**config.mk**
```make
export PLATFORM = ihp-sg13g2
export DESIGN_NAME = tog_sync_arb
export DESIGN_NICKNAME = d
export VERILOG_FILES = /design/src/rtl/tog_sync_arb.sv
export SDC_FILE = /design/constraint.sdc
export NUM_CORES = 1
export LEC_CHECK = 0
export BUFFER_PORTS_ARGS = -buffer_cell sg13g2_buf_2
export CAP_MARGIN = 40
export CORE_MARGIN = 18
export CORE_UTILIZATION = 50
export CTS_CLUSTER_SIZE = 5
export DETAILED_ROUTE_END_ITERATION = 12
export PLACE_DENSITY = 0.76
export SYNTH_ARGS = -nofsm -noshare
export SYNTH_HDL_FRONTEND = slang
export SYNTH_SLANG_ARGS = --single-unit
```
**constraint.sdc**
```tcl
create_clock -name clkA -period 1.4 [get_ports clkA]
set_clock_uncertainty 0.2 [all_clocks]
set_input_delay 0.07 -clock clkA [delete_from_list [all_inputs] [get_ports clkA]]
set_output_delay 0.07 -clock clkA [all_outputs]
set_load 0.02 [all_outputs]
```
**src/rtl/tog_sync_arb.sv**
```systemverilog
// Round-robin arbiter that feeds a toggle-synchronizer channel: one requester's
// word is latched and strobed per transfer, followed by a GAP-cycle hold-off.
module tog_sync_arb #(
  parameter int N    = 8,
  parameter int NREQ = 4,
  parameter int GAP  = 6
) (
  input  logic                     clkA,
  input  logic                     rst,
  input  logic                     ena,
  input  logic [NREQ-1:0]          req,
  input  logic [NREQ*N-1:0]        req_data,
  output logic [NREQ-1:0]          ack,
  output logic [N-1:0]             ch_data,
  output logic                     ch_pulse,
  output logic [$clog2(NREQ)-1:0]  grant_id,
  output logic                     busy,
  output logic [15:0]              xfer_cnt
);

  localparam int IDW = $clog2(NREQ);
  localparam int CW  = (GAP < 2) ? 1 : $clog2(GAP);

  generate
    if (GAP < 2) begin : g_bad_gap
      $error("tog_sync_arb: GAP must be at least 2");
    end
    if (NREQ < 2 || NREQ > 8) begin : g_bad_nreq
      $error("tog_sync_arb: NREQ must be in 2..8");
    end
  endgenerate

  typedef enum logic [1:0] {IDLE, SEND, HOLD} state_t;

  state_t           state;
  logic [CW-1:0]    hold_cnt;
  logic [IDW-1:0]   last_grant;
  logic [IDW-1:0]   win;
  logic [IDW-1:0]   idx;
  logic             found;
  logic [N-1:0]     data_arr [NREQ];

  generate
    for (genvar i = 0; i < NREQ; i++) begin : g_unpack
      assign data_arr[i] = req_data[i*N +: N];
    end
  endgenerate

  // Search starts just after the last winner and wraps, so the first hit is the fair pick.
  always_comb begin
    win   = '0;
    idx   = '0;
    found = 1'b0;
    for (int k = 1; k <= NREQ; k++) begin
      idx = IDW'((int'(last_grant) + k) % NREQ);
      if (!found && req[idx]) begin
        found = 1'b1;
        win   = idx;
      end
    end
  end

  always_ff @(posedge clkA or posedge rst) begin
    if (rst) begin
      state      <= IDLE;
      ack        <= '0;
      ch_pulse   <= 1'b0;
      ch_data    <= '0;
      grant_id   <= '0;
      busy       <= 1'b0;
      xfer_cnt   <= '0;
      hold_cnt   <= '0;
      last_grant <= IDW'(NREQ - 1);
    end else begin
      case (state)
        IDLE: begin
          if (ena && found) begin
            state      <= SEND;
            ch_data    <= data_arr[win];
            grant_id   <= win;
            last_grant <= win;
            ack        <= {{(NREQ-1){1'b0}}, 1'b1} << win;
            ch_pulse   <= 1'b1;
            busy       <= 1'b1;
          end
        end
        SEND: begin
          ack      <= '0;
          ch_pulse <= 1'b0;
          xfer_cnt <= xfer_cnt + 16'd1;
          hold_cnt <= CW'(GAP - 1);
          state    <= HOLD;
        end
        HOLD: begin
          // Counter reads GAP-1 down to 0, giving exactly GAP hold cycles.
          if (hold_cnt == '0) begin
            state <= IDLE;
            busy  <= 1'b0;
          end else begin
            hold_cnt <= hold_cnt - 1'b1;
          end
        end
        default: state <= IDLE;
      endcase
    end
  end

endmodule

```
======== Yosys cells after proc, flatten, opt, wreduce, memory -nomap -nowiden ========
Index checks and enable logic that the tools add are counted.
word-level totals
  logic and storage cells ................. 74
  output and inout bits ................... 32
  bits in registers ....................... 39
  input port bits ......................... 39
cells by class
  shift operators ......................... 1
  bitwise gates (word level) .............. 1
  mux-type cells .......................... 30
  reductions and logical operators ........ 17
  add/sub/neg operators ................... 6
  equality and inequality tests ........... 5
  order comparisons ....................... 5
operators by type and width
  operator                                                     count
  adder 16 x 1 -> 16 bit (second input constant)               1
  binary-select mux 8 bit (select 2 bit)                       1
  2-to-1 mux 8 bit                                             2
  less-than comparator 2 x 3 -> 1 bit (second input constant)  4
  2-to-1 mux 2 bit                                             6
  2-to-1 mux 1 bit                                             10
  binary-select mux 1 bit (select 2 bit)                       4
  case mux 4 bit (2 select lines)                              1
  AND reduction 2 bit                                          4
  != test 2 bit (second input constant)                        3
  case mux 2 bit (3 select lines)                              1
  case mux 3 bit (2 select lines)                              1
  nonzero test 2 bit                                           3
  adder 2 x 1 -> 2 bit (second input constant)                 2
  adder 2 bit (second input constant)                          2
  logical AND 1 bit                                            4
  2-to-1 mux 4 bit                                             1
  case mux 1 bit (2 select lines)                              2
  left shift 1 x 2 -> 4 bit (first input constant)             1
  >= comparator 3 bit (second input constant)                  1
  zero test 1 bit                                              3
  zero test 3 bit                                              1
  2-to-1 mux 3 bit                                             1
  inverter 2 -> 3 bit                                          1
  other kinds (5)                                              5

======== Longest topological paths before layout ========
Gate-level depths: netlist of the first run.
  word-level depth ........................ 17
  gate-level depth with buffers ........... 10
  depth with buffers taken out ............ 6

======== Least setup slack after synthesis of the first run ========
OpenSTA, ideal clock, no wires.
  path kind ............................... register to register
  from .................................... register xfer_cnt[1]
  to ...................................... register xfer_cnt[15]
  arrival ................................. 0.994 ns
  path buffers ............................ 0
  required time ........................... 1.076 ns
  library setup time ...................... 0.124 ns
  period minus slack after synthesis ...... 1.318 ns
  cell stages (with the launch flop) ...... 6
  setup slack ............................. 0.082 ns
  cell sequence ........................... dfrbpq_1 -> nand4_1 -> nor4_2 -> and4_1 -> nand3_1 -> xnor2_1
on the way
  longest elaborated chain between the ends .. 1
RTL lines
  what                    RTL line  source
  start, declared         18        output logic [15:0] xfer_cnt
  start signal, assigned  90        xfer_cnt <= xfer_cnt + 16'd1;
  adder 16 x 1 -> 16 bit  90
No other way between the ends.
A chain may end at the register's enable or synchronous reset.

======== Final worst setup path of the first run ========
  from .................................... register last_grant[0]
  to ...................................... register ch_data[7]
on the way
  longest elaborated chain between the ends .. 17
  elaborated cells between the ends (all ways) .. 32
  classes of those cells .................. add/sub: 4; mux: 19; bitwise: 1; reduce/logical: 8
RTL lines
  what                                                 RTL line  source
  start, declared                                      37        logic [IDW-1:0] last_grant;
  start signal, assigned                               73        last_grant <= IDW'(NREQ - 1);
  start signal, assigned                               81        last_grant <= win;
  adder 2 x 1 -> 2 bit                                 55        idx = IDW'((int'(last_grant) + k) % NREQ);
  binary-select mux 1 bit (select 2 bit)               56        if (!found && req[idx]) begin
  2-to-1 mux 1 bit (implied by the code)               56
  2-to-1 mux 1 bit                                     56
  zero test 1 bit                                      56
  logical AND 1 bit                                    56
  2-to-1 mux 1 bit                                     56
  zero test 1 bit                                      56
  logical AND 1 bit                                    56
  2-to-1 mux 1 bit                                     56
  zero test 1 bit                                      56
  logical AND 1 bit                                    56
  2-to-1 mux 2 bit                                     56
  inverter 2 -> 3 bit (implied by the code)            79        ch_data <= data_arr[win];
  binary-select mux 8 bit (select 2 bit)               79
  2-to-1 mux 8 bit (implied by the code) (2 in a row)  79
  end signal, assigned                                 79
  end, declared                                        14        output logic [N-1:0] ch_data,
Parallel ways exist; a longest one is shown, timed or not. The select of a mux whose other input is x is not followed.

==> metrics.yaml, run 1 <==
worst_setup_path:
  cp_max_fo: 8
  critPathKind: "reg -> reg"
  start_kind: "register"
  cp_cell_sequence: "nand2_1 > a21oi_2 > nor3_2 > buf_8 > buf_2 > mux2_1 > a221oi_1"
  cpPeakStageDelay_ns: 0.21
  cp-end-kind: "register"
  crit_family: "compound AO/OA/AOI/OAI gates"
  cp_slowest_cell: "dfrbpq_1"
  arrival_ns: 1.22
  timing.critical_path.required_ns: 1.27
  crit_buf_inv: 2
  rrSetupSlack_ns: 0.05
global_routing:
  grt_start_max_net_pins: 9
  grt_pass1_vias: 1963
  overflow: 0
  grt_antenna_before_repair: 0
  grtUsageTotal_pct: 7.954
  grt_pass1_wl_um: 12590
layout:
  area_growth_pct: 36.37
  fin_util_pct: 70.78
  final_cell_area_um2: 5000
  fin_nets: 369
  layout-drive-gt1-share_pct: 28.88
  n_antenna_cell: 0
  fin_cells: 329
placed_design:
  place_area_um2: 4424
  port_buffers: 70
  dp_worst_setup_slack_ns: 0.04436
  dp_hpwl_um: 5748
  place.gp.congestion: 0.5751
  place_inst: 292
clock_network:
  cts_made_buffers: 9
  clock_path_buffers: 2
  cts_tree: "built"
  clk_latency_ns: 0.22
  clock_sinks: 39
  cts_max_level: 3
  clk_pin_slew_ns: 0.04
  cts_root_buffer: "buf_4"
timing:
  hold_viol_final: 0
  tns_ns: 0
  final.min_clock_period_ns: 1.347
  rsz0062_at_grt: "yes"
  finalMaxSlewViolations: 0
  setup_ws_ns: 0.05273
  relSlewSlack_pct: 88.47
  drv_fanout: 0
  worst_pin_slew_ns: 0.2892
  min_period_over_period_pct: 96.23
  clock.fmax_ghz: 0.7422
  setup-violations-final: 0
  fin_hold_ws_ns: 0.01047
floorplan:
  die_w_um: 121.6
  num_rows: 22
  die-area_um2: 14800
  fp.coreArea_um2: 7065
  taps: 0
  num_io_pins: 71
  die_height_um: 121.6
  start_util_pct: 51.90
logic_synthesis:
  yosys.cell_types.count: 34
  yosysWarnings: 1
  synth.avg_cell_area_um2: 17.71
  synth_top_area_share_pct: 52.11
  seq_area_frac_synth_pct: 52.11
  synth_area_um2: 3667
  synth_cells: 207
  netlist.top_cell.by_area: "dfrbpq_1"
  synth_seq_cells: 39
  syn-num-nets: 246
  synthTopCellsByArea: "dfrbpq_1, xnor2_1, o21ai_1, mux2_1, a221oi_1"
drt:
  routedWlPerCell_um: 24.82
  routed_wl_um: 8167
  routed-via-count: 1856
  vias_per_cell: 5.641
  drcViolationCount: 0
  drt-pass1-iter-count: 4
  drt_iter0_drc: 88
  final_antenna_net_count: 0
power:
  pwr_density_cell_nw_per_um2: 782.9
  peakVddDrop_mv: 6.032
  leakagePower_nw: 169.4
  power_mw: 3.915
job:
  maxCapViolations: 0
outcome:
  status: "complete, no violations"
worst_hold_path:
  min_path_type: "in -> reg"
[final timing paths]
path | to | cells past startpoint | start
max in group asynchronous | state[0] | 4 | rst
min | ch_data[6] | 4 | req_data[22]
max reg2reg | ch_data[7] | 7 | last_grant[0]
min reg2reg | xfer_cnt[15] | 1 | xfer_cnt[15]
min in group asynchronous | xfer_cnt[6] | 3 | rst
max | ch_data[7] | 7 | last_grant[0]
[registers in the layout (all words and copies together) (netlist names)]
signal / count
ack: 4
busy: 1
ch_data: 8
ch_pulse: 1
grant_id: 2
hold_cnt: 3
last_grant: 2
state: 2
xfer_cnt: 16
[where the power goes]
part / internal (mW) / total (mW) / switching [mW]
Sequential: 1.98 / 2.13 / 0.145
Combinational: 0.602 / 1.30 / 0.697
Clock: 0.238 / 0.488 / 0.250
Total: 2.82 / 3.91 / 1.09
[per-layer routing]
layer | track usage [%] | wire length (µm) | vias up
Metal1 | - | - | 987
Metal2 | 20.02 | 4247 | 831
Metal3 | 12.63 | 3754 | 38
Metal4 | 0 | 165 | 0
Metal5 | 0 | 0 | -
[cell usage after synthesis]
library cell	count
a21o_1	1
a21oi_1	6
a21oi_2	2
a221oi_1	9
a22oi_1	5
and2_1	3
and3_1	2
and4_1	1
buf_1	1
buf_2	2
buf_4	5
buf_8	1
dfrbpq_1	39
inv_1	23
inv_4	1
mux2_1	8
nand2_1	14
nand2b_1	3
nand2b_2	1
nand3_1	5
nand4_1	2
nor2_1	17
nor2_2	1
nor2b_1	3
nor3_1	3
nor3_2	1
nor4_2	1
o21ai_1	18
or2_1	2
or2_2	1
or3_1	1
or4_1	9
xnor2_1	13
xor2_1	3
[cells by family after synthesis]
kind of cell    synth area share (%)
compound gates                 12.12
xor+xnor                       6.334
buf+inv                        7.027
flops                          52.11
mux                            3.959
simple gates                   18.46
[cells in the final DEF, fill, tap and decap left out, drive strengths merged, types with 5 or more instances in the layout]
cell type / instances
o21ai: 18
xnor2: 13
dfrbpq: 39
a22oi: 5
nand3: 5
mux2: 8
nand2: 14
or4: 9
dlygate4sd3: 26
inv: 25
nor2: 18
a21oi: 8
a221oi: 9
buf: 104
[worst min-delay path: cells and delay by family]
kind	cells	cell delay, ns
simple gates	1	0.08
buf+inv	1	0.05
compound gates	2	0.16
[cell type report]
type	count	area [µm²]
Fill cell	317	2065
Clock inverter	1	5.443
Multi-Input combinational cell	135	1508
Clock buffer	9	130.6
Timing Repair Buffer	121	1310
Sequential cell	39	1911
Inverter	24	136.1
[timing repair]
| item | 4_1_cts | 5_1_grt |
|---|---|---|
| hold buffers | 26 | 0 |
| gates resized for setup | 0 | 2 |
| endpoints found under the setup margin | 0 | 11 |
| endpoints found under the hold margin | 12 | 0 |
| setup buffers | 0 | 1 |
(Power assumes the default switching activity.)
==> run 2, diff against run 1 <==
--- a/config.mk
+++ b/config.mk
@@ -12,6 +12,7 @@
 export CTS_CLUSTER_SIZE = 5
 export DETAILED_ROUTE_END_ITERATION = 12
 export PLACE_DENSITY = 0.76
+export RECOVER_POWER = 50
 export SYNTH_ARGS = -nofsm -noshare
 export SYNTH_HDL_FRONTEND = slang
 export SYNTH_SLANG_ARGS = --single-unit
==> run 2 against run 1 <==
Compared with the run above: sequential power is essentially flat; sequential cell count is the same; cell area shrank 1.1%; sequential share of layout area grew 0.42 points; routed wire length shrank 0.26%; combinational power shrank 4%; count of clock-buffer cells in the layout is the same; clock power is essentially flat; critical path type unchanged; critical endpoint unchanged.
==> metrics.yaml, run 2 (same netlist as run 1, synthesis figures left out) <==
outcome:
  status: "complete, no violations"
global_routing:
  grtUsageTotal_pct: 7.954  # unchanged
  grt_pass1_vias: 1963  # unchanged
  grt_pass1_wl_um: 12590  # unchanged
  grt_antenna_before_repair: 0  # unchanged
  overflow: 0  # unchanged
  grt_start_max_net_pins: 9  # unchanged
power:
  leakagePower_nw: 169.1  # -0.19%
  peakVddDrop_mv: 6.154  # +2.0%
  pwr_density_cell_nw_per_um2: 780.8  # -0.27%
drt:
  routed_wl_um: 8146  # -0.26%
  drcViolationCount: 0  # unchanged
  drt_iter0_drc: 100  # +14%
  vias_per_cell: 5.675  # +0.59%
  drt-metal2-wl_um: 4258  # +0.26%
  dr_wl_metal3_um: 3742  # -0.32%
  drt-pass1-iter-count: 4  # unchanged
  routedWlPerCell_um: 24.76  # -0.26%
  dr_wl_metal4_um: 144  # -13%
  routed-via-count: 1867  # +0.59%
  final_antenna_net_count: 0  # unchanged
floorplan:
  die_w_um: 121.6  # unchanged
  start_util_pct: 51.90  # unchanged
  num_io_pins: 71  # unchanged
  fp.coreArea_um2: 7065  # unchanged
  die-area_um2: 14800  # unchanged
  taps: 0  # unchanged
  die_height_um: 121.6  # unchanged
  num_rows: 22  # unchanged
layout:
  final_cell_area_um2: 4946  # -1.1%
  final_common_cell: "buf_1"
  area_growth_pct: 34.88
  largest_register_ffs: 16  # unchanged
  fin_nets: 369  # unchanged
  fin_cells: 329  # unchanged
  fillCellCount: 327  # +3.2%
  largest-register: "xfer_cnt"
  reg_top3: "xfer_cnt x16, ch_data x8, ack x4"
  n_antenna_cell: 0  # unchanged
  layout_common_cells: "buf_1, buf_2, dfrbpq_1, dlygate4sd3_1, inv_1"
  layout-drive-gt1-share_pct: 19.76  # -9.1 points
timing:
  hold_viol_final: 0  # unchanged
  setup-violations-final: 0  # unchanged
  worst_pin_slew_ns: 0.2883  # -0.0008571 ns
  final.min_clock_period_ns: 1.346  # -0.001001 ns
  min_period_over_period_pct: 96.16  # about the same
  rsz0062_at_grt: "yes"
  clock.fmax_ghz: 0.7428  # about the same
  relSlewSlack_pct: 88.50  # about the same
  finalMaxSlewViolations: 0  # unchanged
  drv_fanout: 0  # unchanged
placed_design:
  place_area_um2: 4424  # unchanged
  port_buffers: 70  # unchanged
  place.gp.congestion: 0.5751  # unchanged
  place_inst: 292  # unchanged
  dp_hpwl_um: 5748  # unchanged
worst_hold_path:
  holdPathEnd: "ch_data[6]"
  min_path_type: "in -> reg"
  min_delay_path_depth: 4  # unchanged
  hp-start: "req_data[22]"
worst_setup_path:
  timing.rr.end: "ch_data[7]"
  timing.critical_path.required_ns: 1.27  # about the same
  r2r_start: "last_grant[0]"
  cp-end-kind: "register"
  start_kind: "register"
  reg2reg_depth: 7  # unchanged
  rrSetupSlack_ns: 0.05  # about the same
  cp_max_fo: 8  # unchanged
  critPathKind: "reg -> reg"
  arrival_ns: 1.22  # about the same
clock_network:
  clock_path_buffers: 2  # unchanged
  cts_max_level: 3  # unchanged
  cts_made_buffers: 9  # unchanged
  clk_pin_slew_ns: 0.04  # about the same
  cts_tree: "built"
  cts_root_buffer: "buf_4"
  clk_latency_ns: 0.22  # about the same
  clock_sinks: 39  # unchanged
job:
  maxCapViolations: 0  # unchanged
==> run 2: changes by cell type in the layout (fill, tap and decap cells not counted) <==
cell   before  now
buf_1      19   49
buf_2      72   42
==> run 2: through the flow <==
step | util, % | setup WS, ns | power, mW | TNS, ns | hold WS [ns]
floorplan | - | 0.08217 | 2.921 | 0 | 0.04336
global placement | 62.61 | 0.07779 | 3.363 | 0 | 0.06902
detailed placement | 62.61 | 0.04436 | 3.392 | 0 | 0.07262
CTS | 70.54 | 0.03018 | 3.923 | 0 | 0.001193
global route | 70.01 | -0.03150 | 4.068 | -0.03150 | 0.01845
finish | 70.01 | 0.05374 | 3.862 | 0 | 0.009314
==> run 2: final cells by class <==
| type | instances | area [µm²] | area share, % |
|---|---|---|---|
| sequential | 39 | 1911 | 38.63 |
| multi-input combinational | 135 | 1508 | 30.48 |
| timing repair buffer | 121 | 1256 | 25.39 |
| inverter | 24 | 136.1 | 2.751 |
| clock buffer | 9 | 130.6 | 2.641 |
| clock inverter | 1 | 5.443 | 0.1101 |
==> run 2: worst max-delay path, stage by stage, from the launching register on <==
cell      delay (ns)
dfrbpq_1        0.21
nand2_1         0.07
a21oi_2         0.09
nor3_2          0.10
buf_8           0.11
buf_2           0.10
mux2_1          0.17
a221oi_1        0.14
==> run 2: worst max path at each step <==
| stage | startpoint | to |
|---|---|---|
| 6_report | last_grant[0] | ch_data[7] |
| 5_1_grt | xfer_cnt[3] | xfer_cnt[15] |
| 4_1_cts | last_grant[0] | ch_data[7] |
| 3_5_place_dp | last_grant[0] | ch_data[7] |
| 3_3_place_gp | xfer_cnt[3] | xfer_cnt[15] |
| 2_1_floorplan | xfer_cnt[1] | xfer_cnt[15] |
==> run 2: per-layer routing <==
metal   track usage [%]  vias to the layer above  part of all wire [%]
Metal2            20.02                      848                    52
Metal3            12.63                       32                    46
Metal5                0                        -                     0
Metal4                0                        0                   1.8
Metal1                -                      987                     -
==> run 2: power breakdown <==
part           switching [mW]  total, mW  internal, mW
sequential              0.144       2.13          1.98
clock                   0.250      0.488         0.238
combinational           0.695       1.25         0.552
==> run 2: timing repair <==
item	4_1_cts	5_1_grt
setup buffers	0	1
hold buffers	26	0
endpoints found under the setup margin	0	11
hold endpoints to repair	12	0
gates resized for setup	0	2
==> run 3, diff against run 2 <==
--- a/config.mk
+++ b/config.mk
@@ -12,7 +12,7 @@
 export CTS_CLUSTER_SIZE = 5
 export DETAILED_ROUTE_END_ITERATION = 12
 export PLACE_DENSITY = 0.76
-export RECOVER_POWER = 50
+export RECOVER_POWER = 25
 export SYNTH_ARGS = -nofsm -noshare
 export SYNTH_HDL_FRONTEND = slang
 export SYNTH_SLANG_ARGS = --single-unit
==> constraint.sdc (replaced) <==
create_clock -name clkA -period 1.3 [get_ports clkA]
set_clock_uncertainty 0.2 [all_clocks]
set_input_delay 0.065 -clock clkA [delete_from_list [all_inputs] [get_ports clkA]]
set_output_delay 0.065 -clock clkA [all_outputs]
set_load 0.02 [all_outputs]
==> run 3 against run 2 <==
Compared with the run above: sequential cell count unchanged; combinational power increased by 17%; critical path depth unchanged; routed wire length increased by 6.2%; sequential power increased by 8%.
==> metrics.yaml, run 3 (same netlist as run 1, synthesis figures left out) <==
worst_setup_path:
  critPathKind: "reg -> reg"
  start_kind: "register"
  arrival_ns: 1.17  # -0.05 ns
  timing.critical_path.required_ns: 1.20  # -0.07 ns
  cp_max_fo: 4  # -4
  reg2reg_depth: 7  # unchanged
  timing.rr.end: "ack[3]"
  r2r_start: "last_grant[0]"
  rrSetupSlack_ns: 0.02  # -0.03 ns
  cp-end-kind: "register"
layout:
  layout-drive-gt1-share_pct: 23.55  # +3.8 points
  largest_register_ffs: 16  # unchanged
  fin_cells: 361  # +9.7%
  area_growth_pct: 44.04
  fin_nets: 396  # +7.3%
  final_common_cell: "buf_1"
  reg_top3: "xfer_cnt x16, ch_data x8, ack x4"
  n_antenna_cell: 0  # unchanged
  layout_common_cells: "buf_1, buf_2, dfrbpq_1, dlygate4sd3_1, inv_1"
  largest-register: "xfer_cnt"
global_routing:
  grtUsagemetal2_pct: 22.13  # +2.1 points
  grtUsageTotal_pct: 8.377  # +0.42 points
  grt_pass1_vias: 2028  # +3.3%
  grt.busiest_layer: "Metal2"
  use_metal4_pct: 0.2592  # +0.26 points
  grt_pass1_wl_um: 13450  # +6.8%
  grt_antenna_before_repair: 0  # unchanged
  overflow: 0  # unchanged
  gr-usage-metal3_pct: 12.31  # -0.32 points
  grt_start_max_net_pins: 9  # unchanged
drt:
  drcViolationCount: 0  # unchanged
  final_antenna_net_count: 0  # unchanged
  routed-via-count: 1991  # +6.6%
  vias_per_cell: 5.515  # -2.8%
  routed_wl_um: 8654  # +6.2%
  drt-pass1-iter-count: 4  # unchanged
  routedWlPerCell_um: 23.97  # -3.2%
  drt_iter0_drc: 93  # -7.0%
floorplan:
  num_io_pins: 71  # unchanged
  fp.coreArea_um2: 7065  # unchanged
  die-area_um2: 14800  # unchanged
  start_util_pct: 51.90  # unchanged
  taps: 0  # unchanged
  die_height_um: 121.6  # unchanged
  die_w_um: 121.6  # unchanged
  num_rows: 22  # unchanged
timing:
  tns_ns: 0  # unchanged
  drv_fanout: 0  # unchanged
  finalMaxSlewViolations: 0  # unchanged
  worst_pin_slew_ns: 0.2215  # -0.06686 ns
  clock.fmax_ghz: 0.7843  # +5.6%
  rsz0062_at_grt: "yes"
  min_period_over_period_pct: 98.08  # +1.9 points
  hold_viol_final: 0  # unchanged
  final.min_clock_period_ns: 1.275  # -0.07124 ns
  fin_hold_ws_ns: 0.09010  # +0.08078 ns
  relSlewSlack_pct: 91.17  # +2.7 points
  setup-violations-final: 0  # unchanged
clock_network:
  clock_path_buffers: 2  # unchanged
  cts_root_buffer: "buf_4"
  cts_max_level: 3  # unchanged
  cts_made_buffers: 9  # unchanged
  cts_tree: "built"
  clk_latency_ns: 0.23  # about the same
  clk_pin_slew_ns: 0.05  # about the same
  clock_sinks: 39  # unchanged
outcome:
  status: "complete, no violations"
placed_design:
  place_inst: 306  # +4.8%
  place.gp.congestion: 0.5751  # unchanged
  dp_hpwl_um: 6037  # +5.0%
  port_buffers: 70  # unchanged
worst_hold_path:
  hp-start: "xfer_cnt[5]"
  min_path_type: "reg -> reg"
  holdPathEnd: "xfer_cnt[5]"
  min_delay_path_depth: 1  # -3
power:
  pwr_density_cell_nw_per_um2: 821.6  # +5.2%
  peakVddDrop_mv: 7.250  # +18%
  leakagePower_nw: 151.9  # -10%
  power_mw: 4.340  # +12%
job:
  maxCapViolations: 0  # unchanged
[run 3: cell count changes in the layout (fill, tap and decap cells not counted), moves of 4 or more]
cell           change
dfrbpq_2           +4
buf_1             +12
dfrbpq_1           -4
buf_2             +12
dlygate4sd3_1      +8
[run 3: metal layers]
metal	vias to the layer above	wire, µm
Metal5	-	0
Metal4	0	408
Metal3	71	3653
Metal2	877	4592
Metal1	1043	-
[run 3: worst max-delay path by stage]
stage,endpoint,start,cells past startpoint,slack (ns)
after floorplan,xfer_cnt[15],xfer_cnt[1],5,-0.004
after global placement,ack[2],last_grant[0],7,0.007
after detailed placement,ch_data[3],req[3],7,-0.06
after CTS,ack[2],last_grant[0],7,0.002
after global routing,ack[3],last_grant[0],7,-0.02
final,ack[3],last_grant[0],7,0.02
[run 3: critical path, cell delays in order (launching register included)]
cell,delay (ns)
dfrbpq_2,0.20
buf_2,0.08
and2_1,0.07
a221oi_1,0.18
buf_2,0.14
nor2b_2,0.11
a22oi_1,0.07
o21ai_1,0.10
[run 3: stage by stage]
stage | instance area, µm² | setup slack, ns | util, %
final | 5282 | 0.02497 | 74.76
after global routing | 5282 | -0.02438 | 74.76
after CTS | 5224 | 0.001626 | 73.93
after detailed placement | 4480 | -0.06041 | 63.41
after global placement | 4480 | 0.007285 | 63.41
after floorplan | 3671 | -0.004048 | -
[run 3: final cells by class]
class	instances	area, µm²
inverter	24	137.9
sequential	39	1918
clock buffer	14	166.9
clock inverter	1	5.443
multi-input combinational	135	1517
timing repair buffer	148	1537
fill	321	1784
[run 3: report_power, final]
part	switching (mW)	internal (mW)
combinational	0.777	0.682
clock	0.270	0.299
sequential	0.164	2.15
total	1.21	3.13
[run 3: repair_timing]
action,in CTS,in global routing
hold endpoints to repair,11,0
resized for setup,2,17
pin swaps,2,11
endpoints found under the setup margin,10,18
hold buffers,34,0
setup buffers,1,5
